**src/rtl/alu_pkg.sv**
```systemverilog
// Shared widths, flag bit positions and the stored entry layout for the
// ALU result stage.
package alu_pkg;

    localparam int DATA_W = 5;
    localparam int FLAG_W = 4;

    // Flag vector layout {N,Z,C,V}
    localparam int FLAG_N = 3;
    localparam int FLAG_Z = 2;
    localparam int FLAG_C = 1;
    localparam int FLAG_V = 0;

    // One buffered result together with the flags captured at accept time
    typedef struct packed {
        logic [DATA_W-1:0] result;
        logic [FLAG_W-1:0] flags;
    } entry_t;

endpackage

```
**src/rtl/alu_flag_gen.sv**
```systemverilog
// Combinational N/Z/C/V generation from the adder/subtractor outputs and
// the original operand sign bits (B before inversion).
module alu_flag_gen
    import alu_pkg::*;
(
    input  logic [DATA_W-1:0] result,
    input  logic              cout,
    input  logic              sub,
    input  logic              a_msb,
    input  logic              b_msb,
    output logic [FLAG_W-1:0] flags
);

    logic r_msb;
    logic ovf;

    assign r_msb = result[DATA_W-1];

    // Signed overflow: for A+B the operands share a sign the result lost;
    // for A-B the operands differ in sign and the result left A's sign.
    always_comb begin
        ovf = 1'b0;
        if (sub) begin
            ovf = (a_msb != b_msb) && (r_msb != a_msb);
        end else begin
            ovf = (a_msb == b_msb) && (r_msb != a_msb);
        end
    end

    // Assemble the flag vector; C is the raw carry, so for subtraction
    // C=1 means no borrow.
    always_comb begin
        flags         = '0;
        flags[FLAG_N] = r_msb;
        flags[FLAG_Z] = (result == '0);
        flags[FLAG_C] = cout;
        flags[FLAG_V] = ovf;
    end

endmodule

```
**src/rtl/alu_result_stage.sv**
```systemverilog
// Result stage: computes flags for each accepted ALU result and holds the
// result+flags in a small FIFO, counting signed overflows (saturating).
//
// Handshake: a transfer happens on a rising edge where valid && ready are
// both 1. in_ready depends only on occupancy (no pass-through when full);
// out_valid/out_result/out_flags depend only on stored state, and the
// data outputs read 0 while out_valid is 0.
module alu_result_stage
    import alu_pkg::*;
#(
    parameter int DEPTH = 2,
    parameter int CNT_W = 8
) (
    input  logic              clk,
    input  logic              rst,
    input  logic              in_valid,
    output logic              in_ready,
    input  logic [DATA_W-1:0] in_result,
    input  logic              in_cout,
    input  logic              in_sub,
    input  logic              in_a_msb,
    input  logic              in_b_msb,
    output logic              out_valid,
    input  logic              out_ready,
    output logic [DATA_W-1:0] out_result,
    output logic [FLAG_W-1:0] out_flags,
    output logic [CNT_W-1:0]  ovf_count
);

    localparam int PTR_W = (DEPTH > 2) ? 2 : 1;

    entry_t           mem [DEPTH];
    logic [PTR_W-1:0] head;
    logic [PTR_W-1:0] tail;
    logic [PTR_W:0]   occ;
    logic [FLAG_W-1:0] new_flags;
    entry_t           new_entry;
    logic             acc;
    logic             pop;

    function automatic logic [PTR_W-1:0] next_ptr(input logic [PTR_W-1:0] p);
        return (p == PTR_W'(DEPTH - 1)) ? '0 : p + 1'b1;
    endfunction

    alu_flag_gen u_flag_gen (
        .result (in_result),
        .cout   (in_cout),
        .sub    (in_sub),
        .a_msb  (in_a_msb),
        .b_msb  (in_b_msb),
        .flags  (new_flags)
    );

    assign new_entry.result = in_result;
    assign new_entry.flags  = new_flags;

    // Handshake qualification; a reset cycle never transfers anything.
    always_comb begin
        in_ready  = (occ < (PTR_W + 1)'(DEPTH));
        out_valid = (occ != '0);
        acc       = in_valid && in_ready && !rst;
        pop       = out_valid && out_ready && !rst;
    end

    // Head entry drives the outputs, forced to zero when empty.
    always_comb begin
        out_result = '0;
        out_flags  = '0;
        if (out_valid) begin
            out_result = mem[head].result;
            out_flags  = mem[head].flags;
        end
    end

    // Storage write at the tail on accept; contents need no reset since
    // occupancy gates visibility.
    always_ff @(posedge clk) begin
        if (acc) begin
            mem[tail] <= new_entry;
        end
    end

    // Pointers, occupancy and the saturating overflow counter.
    always_ff @(posedge clk) begin
        if (rst) begin
            head      <= '0;
            tail      <= '0;
            occ       <= '0;
            ovf_count <= '0;
        end else begin
            if (acc) begin
                tail <= next_ptr(tail);
            end
            if (pop) begin
                head <= next_ptr(head);
            end
            case ({acc, pop})
                2'b10:   occ <= occ + 1'b1;
                2'b01:   occ <= occ - 1'b1;
                default: occ <= occ;
            endcase
            if (acc && new_flags[FLAG_V] && (ovf_count != '1)) begin
                ovf_count <= ovf_count + 1'b1;
            end
        end
    end

endmodule
```
**config.mk**
```make
export PLATFORM = asap7
export DESIGN_NAME = alu_result_stage
export DESIGN_NICKNAME = d
export VERILOG_FILES = /design/src/rtl/alu_pkg.sv /design/src/rtl/alu_flag_gen.sv /design/src/rtl/alu_result_stage.sv
export SDC_FILE = /design/constraint.sdc
export NUM_CORES = 1
export LEC_CHECK = 0
export BUFFER_PORTS_ARGS = -buffer_cell BUFx2_ASAP7_75t_R
export CORE_MARGIN = 0.5
export CORE_UTILIZATION = 40
export CORNER = TC
export DETAILED_ROUTE_END_ITERATION = 16
export PLACE_DENSITY = 0.62
export SETUP_SLACK_MARGIN = 10.0
export SLEW_MARGIN = 20
export SYNTH_ARGS = -nofsm -noshare
export SYNTH_HDL_FRONTEND = slang
export SYNTH_SLANG_ARGS = --single-unit
```
**constraint.sdc**
```tcl
# times in ps, capacitances in fF
create_clock -name clk -period 260 [get_ports clk]
set_clock_uncertainty 5 [all_clocks]
set_input_delay 0 -clock clk [delete_from_list [all_inputs] [get_ports clk]]
set_output_delay 0 -clock clk [all_outputs]
set_load 3 [all_outputs]
```
==> results_dict.tcl, run 1 <==
set metrics [dict create \
    outcome "complete, no violations" \
    arrival_ps 286 \
    comb_power_share 0.252 \
    htreeDepth 2 \
    postLayoutCoreUtil 0.540 \
    grt_first_pass_wirelength_um 648 \
    tightest_slew_ps 77.2 \
    setup-tns-final_ps 0 \
    timing.hold.ws_ps 0.877 \
    drt_first_pass_iters 2 \
    critPathMaxFanout 4 \
    routed_wl_um 377 \
    slew_viol_final 0 \
    drtAntennaViolNets 0 \
    std_cell_rows 26 \
    die_w_um 8.25 \
    yosysTopAreaCellShare 0.402 \
    fin_area_um2 27.2 \
    avgSynthCellArea_um2 0.123 \
    ir_drop_v 0.00269 \
    power_density_mw_per_mm2 13800 \
    fmax_ghz 4.06 \
    clock_latency_ps 48 \
    numClockSinks 29 \
    synthCells 171 \
    hold_path_class "in -> reg" \
    cp.required_ps 300 \
    cellInternalPower_uw 273 \
    min-delay-start "in_result[3]" \
    critPathLaunchType "flop" \
    drc 0 \
    cts_buffers 5 \
    placement.io_buffers 31 \
    grt.overflow.total 0 \
    hold_end "mem[1][7]$_DFFE_PP_" \
    syn-cell-area_um2 21.0 \
    grt_max_degree 18 \
    slew_headroom 0.759 \
    synth_top_area_cell "DFFHQNx1" \
    setup_viol_count_final 0 \
    switchingPower_uw 103 \
    drt_iter0_markers 10 \
    nNetsFinal 241 \
    syn_to_final_growth_pct 29.5 \
    drv_cap 0 \
    ctsLongestPathBuffers 2 \
    num_vias 1588 \
    synth_seq_area_share 0.402 \
    drive_above_1_share 0.445 \
    synth_cell_types 26 \
    clk_pin_slew_ps 29 \
    seqPwrFrac 0.480 \
    place_congestion 0.526 \
    worst_setup_path_end_kind "flop" \
    power.leakage_nw 23.4 \
    viasPerCell 5.65 \
    cts_tree "built" \
    grt_setup_unrepaired "no" \
    yosys_register_bits 29 \
    fill_cells 293 \
    seq_area_um2 8.46 \
    timing.rr.start "ovf_count[1]$_SDFFE_PP0P_" \
    critPathKind "reg -> reg" \
    root_buffer "BUFx2" \
    max_stage_delay_ps 66 \
    multi_input_comb_area_um2 10.8 \
    post-route-period-util 0.947 \
    place_area_um2 24.7 \
    hold_depth 4 \
    avgRoutedWirePerCell_um 1.34 \
    hold_viol 0 \
    die_area_um2 68.1 \
    diodes 0 \
    grt_use_total 0.0740 \
    synth_nets 184 \
    regToRegSetupSlack_ps 14 \
    yosys_warnings 1 \
    start_util 0.417 \
    hpwl_um 265 \
    clkPwrFrac 0.268 \
    coreArea_um2 50.4 \
    finalCriticalPeriod_ps 246 \
    r2r-end "ovf_count[6]$_SDFFE_PP0P_" \
    critPathSlowestCell "DFFHQNx1" \
    r2r_cells 4 \
    switching_share 0.274 \
    cp_cell_sequence "OR4x1, OR3x1, OR5x1, OA211x2" \
    die_h_um 8.25 \
    io_pins 32 \
    yosys-top-cells-area "DFFHQNx1 40%, AO21x1 6.7%, NOR2x1 6.7%, NAND2x1 6.2%, OA211x2 6.1%" \
    grt_pass1_vias 1616 \
]
-- final cells by class --
cell class,instances,area share
Inverter,25,0.0401
Multi-Input combinational cell,107,0.397
Sequential cell,29,0.310
Timing Repair Buffer,60,0.166
Tap cell,52,0.0557
Clock buffer,8,0.0310
-- cell usage after synthesis --
master     n
AO21x1    16
AND4x1     2
AOI21x1    2
AND3x1     7
AND3x4     1
OR3x1      4
BUFx3      5
OAI22x1    1
OAI21x1    1
OR5x1      2
OA211x2   11
NOR3x1     1
NOR2x2     1
NAND2x2    1
AND2x2     6
BUFx2      5
AOI211x1   1
OR4x1      4
NAND2x1   15
AO221x1    1
OR2x2      1
XNOR2x1    1
INVx1     25
OA21x2    12
NOR2x1    16
DFFHQNx1  29
-- cells by family after synthesis --
kind of cell,Yosys count,share of synthesized area
compound gates,45,0.225
xor+xnor,1,0.00832
buf+inv,35,0.0901
flops,29,0.402
simple gates,61,0.275
-- stage by stage --
stage          worst slack (ps)  power (mW)  instances
2_1_floorplan              12.7       0.258        171
3_3_place_gp               26.7       0.272        250
3_5_place_dp               20.7       0.274        250
4_1_cts                    14.5       0.376        278
5_1_grt                    13.2       0.387        281
6_report                   13.9       0.376        281
-- state kept, by name, indices dropped and copies added (netlist names), named ones only --
register / count
head: 1
ovf_count: 8
mem: 16
occ: 2
tail: 1
-- cells in the final DEF (no fill, tap or decap), drive strengths merged --
master | synthesis | routed
AOI211 | 1 | 1
OR2 | 1 | 1
AND4 | 2 | 2
DFFHQN | 29 | 29
OA211 | 11 | 11
AO21 | 16 | 16
NAND2 | 16 | 16
NOR2 | 17 | 17
AND2 | 6 | 6
NOR3 | 1 | 1
OR4 | 4 | 4
OR3 | 4 | 4
XNOR2 | 1 | 1
OR5 | 2 | 2
OA21 | 12 | 12
INV | 25 | 25
AND3 | 8 | 8
BUF | 10 | 68
AOI21 | 2 | 2
AO221 | 1 | 1
OAI22 | 1 | 1
OAI21 | 1 | 1
-- metal layers --
metal | global-route usage | wire length [um] | vias to the layer above
M6 | 0 | 0 | 0
M7 | 0 | 0 | -
M4 | 0.0259 | 31 | 20
M1 | - | - | 680
M5 | 0.0213 | 13 | 0
M2 | 0.156 | 144 | 813
M3 | 0.154 | 188 | 75
-- what timing repair did --
action | 4_1_cts | 5_1_grt
endpoints found under the setup margin | 9 | 0
resized for setup | 1 | 0
setup buffers | 0 | 0
hold buffers | 20 | 3
endpoints found under the hold margin | 22 | 5
-- worst max path at each step --
stage / from / to / slack (ps) / depth (start not counted)
2_1_floorplan: occ[1]$_SDFFE_PP0P_ / mem[0][0]$_DFFE_PP_ / 13 / 7
3_3_place_gp: ovf_count[3]$_SDFFE_PP0P_ / ovf_count[6]$_SDFFE_PP0P_ / 27 / 4
3_5_place_dp: ovf_count[3]$_SDFFE_PP0P_ / ovf_count[6]$_SDFFE_PP0P_ / 21 / 4
4_1_cts: ovf_count[3]$_SDFFE_PP0P_ / ovf_count[6]$_SDFFE_PP0P_ / 14 / 4
5_1_grt: ovf_count[3]$_SDFFE_PP0P_ / ovf_count[6]$_SDFFE_PP0P_ / 13 / 4
6_report: ovf_count[1]$_SDFFE_PP0P_ / ovf_count[6]$_SDFFE_PP0P_ / 14 / 4
-- worst max-delay path, delay by kind of cell, from the launching register on --
kind,cells,cell delay (ps)
and+or+nand+nor,3,134
DFF,1,66
AOI/OAI and AO/OA,1,37
-- power by group through the flow --
stage               sequential (mW)  clock, mW  combinational [mW]
floorplan                     0.185          0              0.0727
global placement              0.186          0              0.0862
detailed placement            0.186          0              0.0874
CTS                           0.181      0.101              0.0942
global route                  0.182      0.106              0.0997
finish                        0.181      0.101              0.0945
Power figures use the tool's default switching activity.
==> run 2, diff against run 1 <==
--- a/config.mk
+++ b/config.mk
@@ -10,6 +10,7 @@
 export CORE_UTILIZATION = 40
 export CORNER = TC
 export DETAILED_ROUTE_END_ITERATION = 16
+export GPL_TIMING_DRIVEN = 0
 export PLACE_DENSITY = 0.62
 export SETUP_SLACK_MARGIN = 10.0
 export SLEW_MARGIN = 20
==> results_dict.tcl, run 2 (same netlist as run 1, synthesis figures left out) <==
set metrics [dict create \
    timing.rr.start "occ[1]$_SDFFE_PP0P_" \
    grt_use_m3 0.183 \
    critPathBufInv 4 \
    ir_drop_v 0.00267 \
    ctsLongestPathBuffers 2 \
    grt_first_pass_wirelength_um 691 \
    io_pins 32 \
    critPathLaunchType "flop" \
    grt_setup_unrepaired "yes" \
    grt.overflow.total 0 \
    m2_usage 0.155 \
    dr_wl_m4_um 27 \
    slew_viol_final 0 \
    viasPerCell 5.62 \
    root_buffer "BUFx2" \
    drt_first_pass_iters 3 \
    coreArea_um2 50.4 \
    nNetsFinal 252 \
    start_util 0.417 \
    setup-tns-final_ps 0 \
    syn_to_final_growth_pct 34.3 \
    tightest_slew_ps 50.4 \
    min-delay-start "in_result[4]" \
    critPathSlowestCell "DFFHQNx1" \
    num_vias 1640 \
    critPathMaxFanout 8 \
    diodes 0 \
    power.leakage_nw 25.2 \
    drtAntennaViolNets 0 \
    reg.largest.list "mem: 16 flops, ovf_count: 8 flops, occ: 2 flops" \
    setup_viol_count_final 0 \
    fmax_ghz 4.00 \
    hold_path_class "in -> reg" \
    hold_viol 0 \
    cts_tree "built" \
    worst_setup_path_end_kind "output pin" \
    drt_iter0_markers 15 \
    place_congestion 0.527 \
    htreeDepth 2 \
    avgRoutedWirePerCell_um 1.39 \
    outcome "complete, no violations" \
    placement.io_buffers 30 \
    finalPower_uw 382 \
    cp_top_family "buffers and inverters" \
    cp_cell_sequence "BUFx3, NAND2x1, BUFx6f, OA211x2, BUFx2, BUFx2" \
    drc 0 \
    die_w_um 8.25 \
    setup.worst_path.start "occ[1]$_SDFFE_PP0P_" \
    max_stage_delay_ps 58 \
    post-route-period-util 0.961 \
    routed_wl_um 407 \
    hpwl_um 280 \
    critPathKind "reg -> out" \
    route.m3.wl_um 219 \
    top_register "mem" \
    arrival_ps 245 \
    die_area_um2 68.1 \
    grt_pass1_vias 1694 \
    largest_reg_flops 16 \
    die_h_um 8.25 \
    layout_common_cells "62 x BUFx2, 29 x DFFHQNx1, 25 x INVx1" \
    cts_buffers 5 \
    power_density_mw_per_mm2 13500 \
    layout_commonest_cell "BUFx2" \
    std_cell_rows 26 \
    drv_cap 0 \
    clk_pin_slew_ps 29 \
    slew_headroom 0.843 \
    m4_usage 0.0320 \
    cp.required_ps 255 \
    clock_latency_ps 49 \
    numClockSinks 29 \
    grt_max_degree 11 \
    path_common_cell "BUFx2" \
    grt_use_total 0.0816 \
    m2_length_um 148 \
    top_usage_layer "M3" \
    finalCriticalPeriod_ps 250 \
    drive_above_1_share 0.467 \
]
## run 2: cell count changes in the layout (fill, tap and decap cells not counted), sizes merged
cell	change
BUF	+11
## run 2: path summary, 6_finish.rpt
path	end	cells after the start	slack, ps
setup reg to reg	ovf_count[1]$_SDFFE_PP0P_	7	15
setup / recovery	out_result[4]	6	10
hold / removal	mem[1][3]$_DFFE_PP_	4	5
hold reg to reg	ovf_count[3]$_SDFFE_PP0P_	1	52
## run 2: report_power, final
part           total (mW)  internal [mW]  switching (mW)
combinational       0.100         0.0559          0.0444
clock               0.101         0.0553          0.0462
sequential          0.180          0.166          0.0146
## run 2: layout make-up
type                       instances  area [um^2]
multi-input combinational        107         10.7
timing repair buffer              62         4.69
clock buffer                       8        0.846
buffer                             9        0.904
inverter                          25         1.09
sequential                        29         8.46
fill                             291         22.2
tap                               52         1.52
## run 2: tightest hold or removal path, cell delays in order
cell    delay, ps
BUFx2          15
BUFx2          21
BUFx2          21
AO21x1         20
## run 2: routing by layer
layer | share of wire | vias to the layer above
M5 | 0.029 | 0
M2 | 0.36 | 856
M6 | 0 | 0
M1 | - | 703
M7 | 0 | -
M3 | 0.54 | 59
M4 | 0.066 | 22
## run 2: repair_timing
| action | CTS | global route |
|---|---|---|
| setup buffers | 4 | 4 |
| hold buffers | 23 | 1 |
| endpoints found under the hold margin | 22 | 2 |
| setup endpoints to repair | 10 | 7 |
| resized for setup | 5 | 0 |
## run 2: stage by stage
stage | std cells | worst slack, ps | cell area [um^2] | hold WS (ps) | util
floorplan | 171 | 12.7 | 21.2 | -9.31 | -
global placement | 253 | 16.3 | 24.9 | 17.5 | 0.494
detailed placement | 253 | 15.1 | 24.9 | 16.9 | 0.494
CTS | 288 | 8.51 | 27.9 | 0.0410 | 0.553
global route | 292 | -0.276 | 28.3 | 2.43 | 0.560
finish | 292 | 10.3 | 28.3 | 4.81 | 0.560
==> run 3, diff against run 2 <==
==> constraint.sdc (replaced) <==
# times in ps, capacitances in fF
create_clock -name clk -period 260 [get_ports clk]
set_clock_uncertainty 5 [all_clocks]
set_input_delay 13 -clock clk [delete_from_list [all_inputs] [get_ports clk]]
set_output_delay 13 -clock clk [all_outputs]
set_load 3 [all_outputs]
==> results_dict.tcl, run 3 (same netlist as run 1, synthesis figures left out) <==
set metrics [dict create \
    hold_end "occ[1]$_SDFFE_PP0P_" \
    slew_headroom 0.859 \
    drt_first_pass_iters 2 \
    tightest_slew_ps 45.0 \
    fmax_ghz 3.91 \
    hold_path_class "in -> reg" \
    critPathSlowestCell "DFFHQNx1" \
    regToRegSetupSlack_ps 8 \
    place_congestion 0.527 \
    syn_to_final_growth_pct 36.6 \
    std_cell_rows 26 \
    power.leakage_nw 27.1 \
    r2r-end "ovf_count[3]$_SDFFE_PP0P_" \
    arrival_ps 238 \
    clock_latency_ps 50 \
    hold_depth 4 \
    fill_cells 297 \
    largest_reg_flops 16 \
    postLayoutCoreUtil 0.570 \
    setup-tns-final_ps 0 \
    drc 0 \
    root_buffer "BUFx2" \
    drive_above_1_share 0.464 \
    cts_buffers 5 \
    avgRoutedWirePerCell_um 1.38 \
    layout_commonest_cell "BUFx2" \
    fin_area_um2 28.7 \
    switching_share 0.274 \
    num_vias 1633 \
    placement.io_buffers 30 \
    clk_pin_slew_ps 27 \
    cts_tree "built" \
    start_util 0.417 \
    layout_common_cells "49 x BUFx2, 29 x DFFHQNx1, 25 x INVx1" \
    slew_viol_final 0 \
    io_pins 32 \
    htreeDepth 2 \
    max_stage_delay_ps 57 \
    grt.overflow.total 0 \
    top_register "mem" \
    die_area_um2 68.1 \
    r2r_cells 7 \
    min-delay-start "out_ready" \
    numClockSinks 29 \
    drv_cap 0 \
    drt_iter0_markers 9 \
    grt_pass1_vias 1663 \
    grt_use_total 0.0783 \
    cp.required_ps 242 \
    outcome "complete, no violations" \
    place_area_um2 24.9 \
    coreArea_um2 50.4 \
    setup_viol_count_final 0 \
    post-route-period-util 0.983 \
    reg.largest.list "mem: 16 flops, ovf_count: 8 flops, occ: 2 flops" \
    viasPerCell 5.65 \
    ir_drop_v 0.00271 \
    critPathKind "reg -> out" \
    critPathMaxFanout 8 \
    nNetsFinal 249 \
    ctsLongestPathBuffers 2 \
    cellInternalPower_uw 282 \
    critPathBufInv 4 \
    clkPwrFrac 0.261 \
    timing.rr.start "occ[1]$_SDFFE_PP0P_" \
    die_h_um 8.25 \
    cp_top_family "buffers and inverters" \
    diodes 0 \
    hpwl_um 280 \
    critPathLaunchType "flop" \
    routed_wl_um 399 \
    seqPwrFrac 0.464 \
    finalCriticalPeriod_ps 256 \
    grt_max_degree 11 \
    comb_power_share 0.275 \
    grt_setup_unrepaired "yes" \
    worst_setup_path_end_kind "output pin" \
    hold_viol 0 \
    die_w_um 8.25 \
    cp_cell_sequence "BUFx3, NAND2x2, BUFx6f, OA211x2, BUFx3, BUFx6f" \
    power_density_mw_per_mm2 13500 \
    drtAntennaViolNets 0 \
    grt_first_pass_wirelength_um 664 \
    switchingPower_uw 106 \
]
run 3: changes by cell type in the layout (fill, tap and decap cells not counted), sizes merged:
cell / delta
BUF: -3
run 3: worst max path at each step:
stage / startpoint / to / depth (start not counted)
2_1_floorplan: occ[1]$_SDFFE_PP0P_ / mem[0][0]$_DFFE_PP_ / 7
3_3_place_gp: ovf_count[2]$_SDFFE_PP0P_ / ovf_count[6]$_SDFFE_PP0P_ / 4
3_5_place_dp: ovf_count[2]$_SDFFE_PP0P_ / ovf_count[6]$_SDFFE_PP0P_ / 4
4_1_cts: occ[1]$_SDFFE_PP0P_ / out_result[4] / 6
5_1_grt: occ[1]$_SDFFE_PP0P_ / out_result[4] / 6
6_report: occ[1]$_SDFFE_PP0P_ / out_result[4] / 6
run 3: power by group through the flow:
stage / logic (mW) / registers (mW) / clock network (mW)
2_1_floorplan: 0.0727 / 0.185 / 0
3_3_place_gp: 0.0881 / 0.186 / 0
3_5_place_dp: 0.0896 / 0.186 / 0
4_1_cts: 0.103 / 0.181 / 0.103
5_1_grt: 0.112 / 0.182 / 0.108
6_report: 0.107 / 0.180 / 0.101
run 3: area by class of cell:
class	count	area, um^2	share of cell area
tap	52	1.52	0.0528
multi-input combinational	107	10.8	0.376
clock buffer	8	0.846	0.0294
sequential	29	8.46	0.294
buffer	10	1.21	0.0421
inverter	25	1.09	0.0381
timing repair buffer	58	4.81	0.167
run 3: repair_timing:
action | CTS | global route
gates resized for setup | 15 | 6
hold endpoints to repair | 19 | 0
setup endpoints to repair | 10 | 19
pin swaps | 1 | 1
gates cloned | 0 | 1
hold buffers | 16 | 0
setup buffers | 6 | 5
run 3: worst min-delay path, delay by kind of cell:
kind / cells / cell delay (ps)
simple gates: 1 / 18
buf+inv: 2 / 37
compound gates: 1 / 10
run 3: layer usage:
metal	part of all wire	global-route usage	up-vias	routed length (um)
M6	0	0	0	0
M3	0.51	0.169	59	203
M1	-	-	697	-
M7	0	0	-	0
M4	0.073	0.0357	21	29
M5	0.030	0.0265	0	12
M2	0.38	0.148	856	153
run 3: per-stage QoR:
| step | setup slack (ps) | power (mW) | hold slack, ps | cells |
|---|---|---|---|---|
| final | 4.31 | 0.389 | 8.29 | 289 |
| after global routing | -6.10 | 0.401 | 4.81 | 289 |
| after CTS | 2.39 | 0.386 | 7.06 | 283 |
| after detailed placement | 15.1 | 0.276 | 29.9 | 253 |
| after global placement | 16.3 | 0.274 | 30.5 | 253 |
| after floorplan | 12.7 | 0.258 | 3.69 | 171 |
